[src/rtl/keypad_emulator.sv]
// keypad_emulator
//   Stands in for a 4x4 Pmod keypad on the row/column bus. A key code is
//   accepted over a valid/ready handshake and played back as a physical press:
//   bounce-in, stable hold, bounce-out, then a contact-open gap. While the
//   contact is closed, the row of the pressed key is pulled low whenever the
//   scanner strobes that key's column low.
//
// Ports
//   clk          system clock
//   reset        synchronous, active-high reset
//   cols         column strobes from the scanner, active low
//   rows         emulated row lines, active low, registered, idle 4'hF
//   key_code     hex key to press, latched on acceptance
//   hold_cycles  stable-closed duration in cycles (0 behaves as 1)
//   press_valid  press request
//   press_ready  high only while idle
//   press_done   one-cycle pulse on the final gap cycle
//   strobe_count scanner hits on the pressed key this press, saturating
module keypad_emulator #(
   parameter int BOUNCE_CYCLES = 2000,
   parameter int BOUNCE_PERIOD = 250,
   parameter int GAP_CYCLES    = 100000,
   parameter int HOLD_W        = 24
) (
   input  logic              clk,
   input  logic              reset,
   input  logic [3:0]        cols,
   output logic [3:0]        rows,
   input  logic [3:0]        key_code,
   input  logic [HOLD_W-1:0] hold_cycles,
   input  logic              press_valid,
   output logic              press_ready,
   output logic              press_done,
   output logic [7:0]        strobe_count
);

   localparam int BW = (BOUNCE_CYCLES > 1) ? $clog2(BOUNCE_CYCLES) : 1;
   localparam int PW = (BOUNCE_PERIOD > 1) ? $clog2(BOUNCE_PERIOD) : 1;
   localparam int GW = (GAP_CYCLES > 1) ? $clog2(GAP_CYCLES) : 1;
   localparam logic [BW-1:0] B_LAST = BW'((BOUNCE_CYCLES > 0) ? BOUNCE_CYCLES - 1 : 0);
   localparam logic [PW-1:0] P_LAST = PW'((BOUNCE_PERIOD > 0) ? BOUNCE_PERIOD - 1 : 0);
   localparam logic [GW-1:0] G_LAST = GW'((GAP_CYCLES > 0) ? GAP_CYCLES - 1 : 0);

   typedef enum logic [2:0] {IDLE, BOUNCE_IN, HOLD, BOUNCE_OUT, GAP} state_t;

   state_t            state_q, state_d;
   logic [1:0]        key_row_q, key_row_d;
   logic [1:0]        key_col_q, key_col_d;
   logic [HOLD_W-1:0] hold_q, hold_d;
   logic [HOLD_W-1:0] hold_cnt_q, hold_cnt_d;
   logic [BW-1:0]     bcnt_q, bcnt_d;
   logic [PW-1:0]     pcnt_q, pcnt_d;
   logic              phase_q, phase_d;
   logic [GW-1:0]     gcnt_q, gcnt_d;
   logic [3:0]        rows_q, rows_d;
   logic [3:0]        cols_prev_q;
   logic [7:0]        strobe_q, strobe_d;
   logic              contact;
   logic              col_now;
   logic [3:0]        key_rc;

   // Returns {row, col} of a hex key on the Pmod keypad layout.
   function automatic logic [3:0] key_pos(input logic [3:0] k);
      case (k)
         4'h1:    key_pos = {2'd0, 2'd0};
         4'h2:    key_pos = {2'd0, 2'd1};
         4'h3:    key_pos = {2'd0, 2'd2};
         4'hA:    key_pos = {2'd0, 2'd3};
         4'h4:    key_pos = {2'd1, 2'd0};
         4'h5:    key_pos = {2'd1, 2'd1};
         4'h6:    key_pos = {2'd1, 2'd2};
         4'hB:    key_pos = {2'd1, 2'd3};
         4'h7:    key_pos = {2'd2, 2'd0};
         4'h8:    key_pos = {2'd2, 2'd1};
         4'h9:    key_pos = {2'd2, 2'd2};
         4'hC:    key_pos = {2'd2, 2'd3};
         4'h0:    key_pos = {2'd3, 2'd0};
         4'hF:    key_pos = {2'd3, 2'd1};
         4'hE:    key_pos = {2'd3, 2'd2};
         default: key_pos = {2'd3, 2'd3};  // key D
      endcase
   endfunction

   assign key_rc = key_pos(key_code);
   assign col_now = cols[key_col_q];

   // Bounce-in starts closed (phase 0), bounce-out starts open (phase 0).
   assign contact = (state_q == HOLD) ||
                    ((state_q == BOUNCE_IN) && !phase_q) ||
                    ((state_q == BOUNCE_OUT) && phase_q);

   always_comb begin
      state_d     = state_q;
      key_row_d   = key_row_q;
      key_col_d   = key_col_q;
      hold_d      = hold_q;
      hold_cnt_d  = hold_cnt_q;
      bcnt_d      = bcnt_q;
      pcnt_d      = pcnt_q;
      phase_d     = phase_q;
      gcnt_d      = gcnt_q;
      strobe_d    = strobe_q;
      press_ready = (state_q == IDLE);
      press_done  = 1'b0;

      // Falling edge of the pressed key's column while the contact is closed.
      if (contact && cols_prev_q[key_col_q] && !col_now && (strobe_q != 8'hFF))
         strobe_d = strobe_q + 8'd1;

      unique case (state_q)
         IDLE: begin
            if (press_valid) begin
               key_row_d = key_rc[3:2];
               key_col_d = key_rc[1:0];
               hold_d    = (hold_cycles == '0) ? HOLD_W'(1) : hold_cycles;
               strobe_d  = 8'd0;
               state_d   = (BOUNCE_CYCLES > 0) ? BOUNCE_IN : HOLD;
            end
         end
         BOUNCE_IN: begin
            if (bcnt_q == B_LAST) state_d = HOLD;
         end
         HOLD: begin
            if (hold_cnt_q == hold_q - 1'b1)
               state_d = (BOUNCE_CYCLES > 0) ? BOUNCE_OUT : GAP;
         end
         BOUNCE_OUT: begin
            if (bcnt_q == B_LAST) state_d = GAP;
         end
         GAP: begin
            if (gcnt_q == G_LAST) begin
               press_done = 1'b1;
               state_d    = IDLE;
            end
         end
         default: state_d = IDLE;
      endcase

      // Every state change restarts all timers so each phase counts from 0.
      if (state_d != state_q) begin
         hold_cnt_d = '0;
         bcnt_d     = '0;
         pcnt_d     = '0;
         phase_d    = 1'b0;
         gcnt_d     = '0;
      end else begin
         case (state_q)
            BOUNCE_IN, BOUNCE_OUT: begin
               bcnt_d = bcnt_q + 1'b1;
               if (pcnt_q == P_LAST) begin
                  pcnt_d  = '0;
                  phase_d = ~phase_q;
               end else begin
                  pcnt_d = pcnt_q + 1'b1;
               end
            end
            HOLD:    hold_cnt_d = hold_cnt_q + 1'b1;
            GAP:     gcnt_d = gcnt_q + 1'b1;
            default: ;
         endcase
      end

      rows_d = (contact && !col_now) ? ~(4'b0001 << key_row_q) : 4'hF;
   end

   always_ff @(posedge clk) begin
      if (reset) begin
         state_q     <= IDLE;
         key_row_q   <= 2'd0;
         key_col_q   <= 2'd0;
         hold_q      <= HOLD_W'(1);
         hold_cnt_q  <= '0;
         bcnt_q      <= '0;
         pcnt_q      <= '0;
         phase_q     <= 1'b0;
         gcnt_q      <= '0;
         rows_q      <= 4'hF;
         cols_prev_q <= 4'hF;
         strobe_q    <= 8'd0;
      end else begin
         state_q     <= state_d;
         key_row_q   <= key_row_d;
         key_col_q   <= key_col_d;
         hold_q      <= hold_d;
         hold_cnt_q  <= hold_cnt_d;
         bcnt_q      <= bcnt_d;
         pcnt_q      <= pcnt_d;
         phase_q     <= phase_d;
         gcnt_q      <= gcnt_d;
         rows_q      <= rows_d;
         cols_prev_q <= cols;
         strobe_q    <= strobe_d;
      end
   end

   assign rows         = rows_q;
   assign strobe_count = strobe_q;

endmodule
[config.mk]
export PLATFORM = asap7
export DESIGN_NAME = keypad_emulator
export DESIGN_NICKNAME = d
export VERILOG_FILES = /design/src/rtl/keypad_emulator.sv
export SDC_FILE = /design/constraint.sdc
export NUM_CORES = 1
export LEC_CHECK = 0
export BUFFER_PORTS_ARGS = -buffer_cell BUFx2_ASAP7_75t_R
export CORE_ASPECT_RATIO = 1.2
export CORE_MARGIN = 0.75
export CORE_UTILIZATION = 54
export CORNER = TC
export CTS_CLUSTER_DIAMETER = 15
export CTS_CLUSTER_SIZE = 24
export DETAILED_ROUTE_END_ITERATION = 10
export HOLD_SLACK_MARGIN = 2.0
export PLACE_DENSITY = 0.9
export SYNTH_ARGS = -nofsm -noshare
export SYNTH_HDL_FRONTEND = slang
export SYNTH_SLANG_ARGS = --single-unit
[constraint.sdc]
# times in ps, capacitances in fF
create_clock -name clk -period 475 [get_ports clk]
set_clock_uncertainty 20 [all_clocks]
set_input_delay 47.5 -clock clk [delete_from_list [all_inputs] [get_ports clk]]
set_output_delay 47.5 -clock clk [all_outputs]
set_load 1 [all_outputs]
## Word-level counts from Yosys, hierarchy flattened

Memory sizes are Yosys's and may differ from the RTL's. A register that Yosys moved wholly into a read port is not among the register bits.
Cells that the tools add are included.

| word-level totals | value |
|---|---|
| register bits | 104 |
| ROM bits | 64 |
| input port bits | 35 |
| output and inout bits | 14 |
| word-level logic and storage cells | 66 |
| memories kept | 1 |

Memory list:

| memory | words | bits a word | rd ports | clocked after memory_dff | write ports | line | text |
|---|---|---|---|---|---|---|---|
| (name not given) | 16 | 4 | 1 | 1 | 0 | 64 | `case (k)` |

| operators by class | value |
|---|---|
| $add $sub $neg | 6 |
| magnitude comparators | 1 |
| eq/ne operators | 10 |
| shift operators | 1 |
| muxes and demuxes | 17 |
| bitwise gates (word level) | 3 |
| reduce and logical (&&, ||, !) cells | 17 |

Operators with widths:

| kind | number |
|---|---|
| $mux 8 | 4 |
| $add 24x1->24 const B | 1 |
| $eq 24x24->1 | 1 |
| $logic_not 24->1 | 1 |
| $mux 24 | 1 |
| $sub 24x1->24 const B | 1 |
| $add 17x1->17 const B | 1 |
| $eq 17x17->1 const B | 1 |
| $add 8x1->8 const B | 2 |
| $mux 3 | 5 |
| $pmux 3 s5 | 1 |
| $add 11x1->11 const B | 1 |
| $eq 11x11->1 const B | 1 |
| $eq 8x8->1 const B | 1 |
| $ne 8x8->1 const B | 1 |
| $eq 3x2->1 const B | 2 |
| $logic_and 1x1->1 | 6 |
| $reduce_or 2->1 | 3 |
| $bmux 1 s2 | 2 |
| $mux 1 | 4 |
| $not 4->4 | 1 |
| $reduce_and 2->1 | 2 |
| $shl 1x2->4 const A | 1 |
| $eq 3x1->1 const B | 1 |
| 7 further kinds | 10 |

## Depth between registers and ports, before layout

Gate-level depths: netlist (run 1).

| logic depth | value |
|---|---|
| depth in word-level cells | 10 |
| depth in mapped cells | 11 |
| gate-level depth less buffers | 8 |

## Worst setup path before layout (run 1)

OpenSTA, ideal clock, no wires.

| path | value |
|---|---|
| path kind | reg-to-reg |
| start | register hold_cnt_q[2] |
| end | register hold_cnt_q[22] |
| data arrival time | 430.9 ps |
| required time | 438.2 ps |
| path slack | 7.3 ps |
| cell stages (with the launch flop) | 9 |
| path buffers | 0 |
| cells stage by stage | DFFHQNx1 -> OR3x1 -> OR5x1 -> OR5x1 -> OR4x1 -> OR5x1 -> OR3x1 -> XOR2x2 -> AND2x2 |

| on the way | value |
|---|---|
| longest elaborated chain between the ends | 5 |

RTL lines:

| element | line | text |
|---|---|---|
| start: declaration | 50 | `logic [HOLD_W-1:0] hold_cnt_q, hold_cnt_d;` |
| start signal: assignment | 185 | `hold_cnt_q <= hold_cnt_d;` |
| $eq 24x24->1 | 124 | `if (hold_cnt_q == hold_q - 1'b1)` |
| $mux 3 | 124 |  |
| $pmux 3 s5 | 110 | `unique case (state_q)` |
| $ne 3x3->1 | 140 | `if (state_d != state_q) begin` |
| $reduce_or 2->1 (no source line) | n/a |  |

Several ways; a longest one is shown, not always the timed one.
A chain may end at the register's enable or synchronous reset.

## Final worst setup path (run 1)

| path | value |
|---|---|
| start | register hold_q[2] |
| end | register hold_cnt_q[17] |

| on the way | value |
|---|---|
| longest elaborated chain between the ends | 6 |

RTL lines:

| element | line | text |
|---|---|---|
| start: declaration | 49 | `logic [HOLD_W-1:0] hold_q, hold_d;` |
| start signal: assignment | 184 | `hold_q <= hold_d;` |
| $sub 24x1->24 | 124 |  |
| $eq 24x24->1 | 124 |  |
| $mux 3 | 124 |  |
| $pmux 3 s5 | 110 |  |
| $ne 3x3->1 | 140 |  |
| $reduce_or 2->1 (no source line) | n/a |  |

No other way between the ends.

==> results of run 1 <==
==> layout make-up <==
cell class	instances	area (um^2)
clock buffers	12	1.68
clock inverters	4	0.437
fillers	637	55.3
inverters	43	1.88
multi-input cells	422	45.3
flip-flops and latches	108	31.5
well taps	98	2.86
repair buffers	107	8.24
==> repair_timing <==
| action | CTS | global route |
|---|---|---|
| setup buffers | 0 | 2 |
| endpoints found under the hold margin | 26 | 6 |
| hold buffers | 31 | 6 |
| endpoints found under the setup margin | 0 | 7 |
==> per-layer routing <==
layer / up-vias / GRT usage, % / wire length (um)
M1: 2268 / - / -
M2: 3070 / 19.5 / 519
M3: 281 / 21.1 / 806
M4: 45 / 2.00 / 99
M5: 0 / 2.75 / 39
M6: 0 / 0 / 0
M7: - / 0 / 0
==> path summary, 6_finish.rpt <==
kind / from / to / slack, ps / depth (start not counted)
setup / recovery: hold_q[2]$_SDFFE_PP0P_ / hold_cnt_q[17]$_SDFFE_PP0P_ / 11 / 9
setup reg to reg: hold_q[2]$_SDFFE_PP0P_ / hold_cnt_q[17]$_SDFFE_PP0P_ / 11 / 9
hold reg to reg: gcnt_q[7]$_SDFFE_PP0P_ / gcnt_q[8]$_SDFFE_PP0P_ / 46 / 2
hold / removal: hold_cycles[12] / hold_q[12]$_SDFFE_PP0P_ / 5 / 3
==> placed cells by master, fill, tap and decap left out, drive strengths merged, types with 3 or more instances in the layout <==
master / n
INV: 47
OA21: 8
NAND2: 56
OR3: 46
BUF: 119
AOI21: 3
XOR2: 32
OR4: 17
DFFHQN: 108
AOI211: 5
XNOR2: 30
OA211: 33
AND3: 55
AND5: 3
AND2: 35
OAI21: 22
AO21: 12
NOR2: 7
OR5: 14
AND4: 17
OR2: 20
==> cell families (layout without fill, tap and decap cells) <==
logic type      count (synthesis)  count (layout)  share of synthesized area (%)
buf+inv                        69             166                           4.86
xor+xnor                       62              62                           12.3
fa+ha+maj                       1               1                          0.163
flops                         108             108                           39.0
compound gates                 87              87                           12.7
simple gates                  272             272                           30.9
==> per-stage QoR <==
| stage | instances | worst slack [ps] |
|---|---|---|
| after floorplan | 599 | 7.30 |
| after global placement | 739 | 24.9 |
| after detailed placement | 739 | 17.4 |
| after CTS | 786 | 9.94 |
| after global routing | 794 | 1.61 |
| final | 794 | 10.9 |
==> flip-flops by register name, indices dropped and copies added, names as in the netlist <==
| signal | cells |
|---|---|
| rows | 4 |
| key_col_q | 2 |
| cols_prev_q | 4 |
| pcnt_q | 8 |
| strobe_count | 8 |
| gcnt_q | 17 |
| state_q | 3 |
| phase_q | 1 |
| hold_q | 24 |
| hold_cnt_q | 24 |
| key_row_q | 2 |
| bcnt_q | 11 |
==> worst max-delay path: cells and delay by family (launching register included) <==
family                 cells  cell delay [ps]
XOR/XNOR                   1               38
flip-flops                 1               64
AO/OA/AOI/OAI              1               40
buffers and inverters      2               70
AND/OR/NAND/NOR            5              225
==> where the power goes <==
part | internal [mW] | switching (mW)
Clock | 0.0737 | 0.0946
Combinational | 0.0452 | 0.0386
Sequential | 0.276 | 0.00832
Total | 0.395 | 0.142
==> impl_metrics.toml, run 1 <==
[outcome]
status = "finished, final reports clean"

[synthesis]
avgSynthCellArea_um2 = 0.135
synth_top_area_share_pct = 39.0
synth_common_cells = "DFFHQNx1 (108), NAND2x1 (56), AND3x1 (54)"
synthMostInstantiatedCell = "DFFHQNx1"
synth_top_cell_by_area = "DFFHQNx1"
ys_seq_area_share_pct = 39.0
syn-cell-area_um2 = 80.7
synth_fp_nets = 634
synthTopCellsByArea = "DFFHQNx1 (39%), XOR2x2 (6.4%), NAND2x1 (6.1%)"
synth_cells = 599
synth.distinct_cells = 29
synthArstFlopShare_pct = 0
ys_seq_elements = 108
yosysWarningCount = 1
synthFlopType = "DFFHQNx1"

[placed_design]
place.gp.congestion = 0.579
hpwlAfterDp_um = 1080
place_area_um2 = 86.9
numPortBuffers = 48

[setup_path]
slowest_delay_ps = 64
critical_path_class = "reg2reg"
critPathMaxFanout = 24
endpoint_kind = "flop"
cp-start-kind = "flop"
cp.required_ps = 521
critPathSlowestCell = "DFFHQNx1"
cp_cell_sequence = "AND5x1 > BUFx3 > AND4x1 > XNOR2x2 > OR5x1 > OR5x1 > OA211x2 > BUFx3 > AND2x2"
crit_arrival_ps = 510

[floorplan]
die_h_um = 14.9
start_util_pct = 54.8
ios = 49
rows = 49
die_w_um = 12.7
core_area_um2 = 147
dieArea_um2 = 189

[layout]
area_growth_pct = 13.8
diodes = 0
drive_above_1_share_pct = 40.9
final_util_pct = 62.4
stdcell_area_um2 = 91.9
nNetsFinal = 726

[flow_run]
drv_cap = 0

[worst_hold_path]
hold_path_class = "in2reg"

[global_routing]
grt_pass1_wl_um = 2390
overflow = 0
grt_pass1_vias = 5353
grt_max_degree = 41
track_usage_pct = 9.43

[sta]
worst_pin_slew_ps = 189
final-hold-violation-count = 0
slew_headroom_pct = 40.9
fin_crit_sh_pct = 97.7
totalNegativeSetupSlack_ps = 0
grt_setup_unrepaired = "no"
fmax_mhz = 2150
period_needed_ps = 464
hold_ws_ps = 5.41
setup_violations = 0
slew_viol_final = 0

[cts]
ctsRootBufferMaster = "BUFx4"
clock-sinks = 108
clock_path_buffers = 2
clk-insertion-delay-late_ps = 68
cts-resized-gates = 0
numCtsBuffers = 9
clk_pin_slew_ps = 33
cts_tree = "built"
htreeDepth = 3

[power_and_ir_drop]
p_leak_nw = 82.8
vdd_ir_drop_max_uv = 5070
total_power_uw = 537
cellPowerDensity_nw_per_um2 = 5840

[route]
route.detailed.drc = 0
wire_per_inst_um = 1.84
drt_first_pass_iters = 4
vias = 5664
viasPerCell = 7.13
wl_um = 1460
final_antenna_net_count = 0
drtIter0Drc = 149
(Power assumes the default switching activity.)
==> run 2, diff against run 1 <==
- RECOVER_POWER: default -> 25
==> run 2 against run 1 <==
  * Die area is the same
  * Combinational power about the same
  * Via count about the same
  * Count of clock-buffer cells in the layout did not move
  * First-iteration DRC count did not move
  * Sequential power about the same
  * Routed wire length did not move
  * Utilization about the same
  * Critical path depth is the same
  * Register-to-register slack hardly changed
  * Highest routed layer unchanged
==> impl_metrics.toml, run 2 (synthesized netlist as in run 1, its figures left out) <==
[layout]
diodes = 0
regArea_um2 = 31.5
nNetsFinal = 726
reg_top3 = "hold_cnt_q x24, hold_q x24, gcnt_q x17"
drive_above_1_share_pct = 40.9
final_common_cell = "DFFHQNx1"
area_growth_pct = 13.8
multi_input_area_um2 = 45.3
final_cell_mix = "DFFHQNx1 (108), BUFx2 (87), NAND2x1 (56)"
num-fill-cells = 639

[power_and_ir_drop]
p_leak_nw = 82.7
vdd_ir_drop_max_uv = 5070
total_power_uw = 537
cellPowerDensity_nw_per_um2 = 5840

[route]
final_antenna_net_count = 0
m3_length_um = 806
vias = 5667
viasPerCell = 7.14
wl_m4_um = 99
wl_um = 1460
drtIter0Drc = 149
wire_per_inst_um = 1.84
wl_m2_um = 519
drt_first_pass_iters = 4
route.detailed.drc = 0

[sta]
worst_pin_slew_ps = 189
slew_viol_final = 0
period_needed_ps = 464
slew_headroom_pct = 40.9
setup_violations = 0
final-hold-violation-count = 0
grt_setup_unrepaired = "no"
fin_ws_ps = 10.9
hold_ws_ps = 5.41
totalNegativeSetupSlack_ps = 0
fin_crit_sh_pct = 97.7
fmax_mhz = 2150

[setup_path]
critPathMaxFanout = 24
endpoint_kind = "flop"
cp.required_ps = 521
cp_cell_sequence = "AND5x1 > BUFx3 > AND4x1 > XNOR2x2 > OR5x1 > OR5x1 > OA211x2 > BUFx3 > AND2x2"
crit_arrival_ps = 510
critical_path_class = "reg2reg"
critPathSlowestCell = "DFFHQNx1"
slowest_delay_ps = 64
cp-start-kind = "flop"

[cts]
clk_pin_slew_ps = 33
ctsRootBufferMaster = "BUFx4"
clk-insertion-delay-late_ps = 68
clock_path_buffers = 2
numCtsBuffers = 9
clock-sinks = 108
htreeDepth = 3
cts-resized-gates = 0
cts_tree = "built"

[global_routing]
grt_pass1_vias = 5353
grt_pass1_wl_um = 2390
grt_max_degree = 41
track_usage_pct = 9.43
overflow = 0

[floorplan]
die_w_um = 12.7
dieArea_um2 = 189
die_h_um = 14.9
start_util_pct = 54.8
rows = 49
core_area_um2 = 147
ios = 49

[worst_hold_path]
hold_path_class = "in2reg"

[placed_design]
numPortBuffers = 48
place.gp.congestion = 0.579
pre_cts_ws_ps = 17.4
hpwlAfterDp_um = 1080

[flow_run]
drv_cap = 0

[outcome]
status = "finished, final reports clean"
## run 2: changes by cell type in the layout (fill, tap and decap cells not counted)
| cell | previous run | this run |
|---|---|---|
| BUFx2 | 85 | 87 |
| BUFx3 | 20 | 18 |
## run 2: report_power, final
part / internal (mW) / switching, mW / leakage (nW)
Sequential: 0.276 / 0.00832 / 23.8
Clock: 0.0737 / 0.0946 / 2.80
Combinational: 0.0451 / 0.0386 / 56.0
## run 2: layer usage
layer / vias up / global-route usage (%) / share of wire, %
M5: 0 / 2.75 / 2.7
M2: 3073 / 19.5 / 35
M4: 45 / 2.00 / 6.8
M7: - / 0 / 0
M6: 0 / 0 / 0
M1: 2268 / - / -
M3: 281 / 21.1 / 55
## run 2: through the flow
| step | util [%] | cells | area (um^2) |
|---|---|---|---|
| floorplan | - | 599 | 80.7 |
| global placement | 59.0 | 739 | 86.9 |
| detailed placement | 59.0 | 739 | 86.9 |
| CTS | 62.0 | 786 | 91.3 |
| global route | 62.4 | 794 | 91.8 |
| finish | 62.4 | 794 | 91.8 |
## run 2: worst paths after layout
path	slack (ps)	from	cells after the start	to
max	11	hold_q[2]$_SDFFE_PP0P_	9	hold_cnt_q[17]$_SDFFE_PP0P_
min	5	hold_cycles[12]	3	hold_q[12]$_SDFFE_PP0P_
max reg2reg	11	hold_q[2]$_SDFFE_PP0P_	9	hold_cnt_q[17]$_SDFFE_PP0P_
min reg2reg	46	gcnt_q[7]$_SDFFE_PP0P_	2	gcnt_q[8]$_SDFFE_PP0P_
## run 2: area by class of cell
cell class,instances,area share (%)
Multi-Input combinational cell,422,49.3
Sequential cell,108,34.3
Timing Repair Buffer,107,8.94
Tap cell,98,3.11
Inverter,43,2.05
Clock buffer,12,1.83
Clock inverter,4,0.476
## run 2: timing repair
| item | in CTS | in global routing |
|---|---|---|
| setup endpoints to repair | 0 | 7 |
| endpoints found under the hold margin | 26 | 6 |
| setup buffers | 0 | 2 |
| hold buffers | 31 | 6 |
## run 2: critical path: cells and delay by family, from the launching register on
kind            cells  cell delay [ps]
buf+inv             2               70
simple gates        5              225
compound gates      1               40
flops               1               64
xor+xnor            1               38
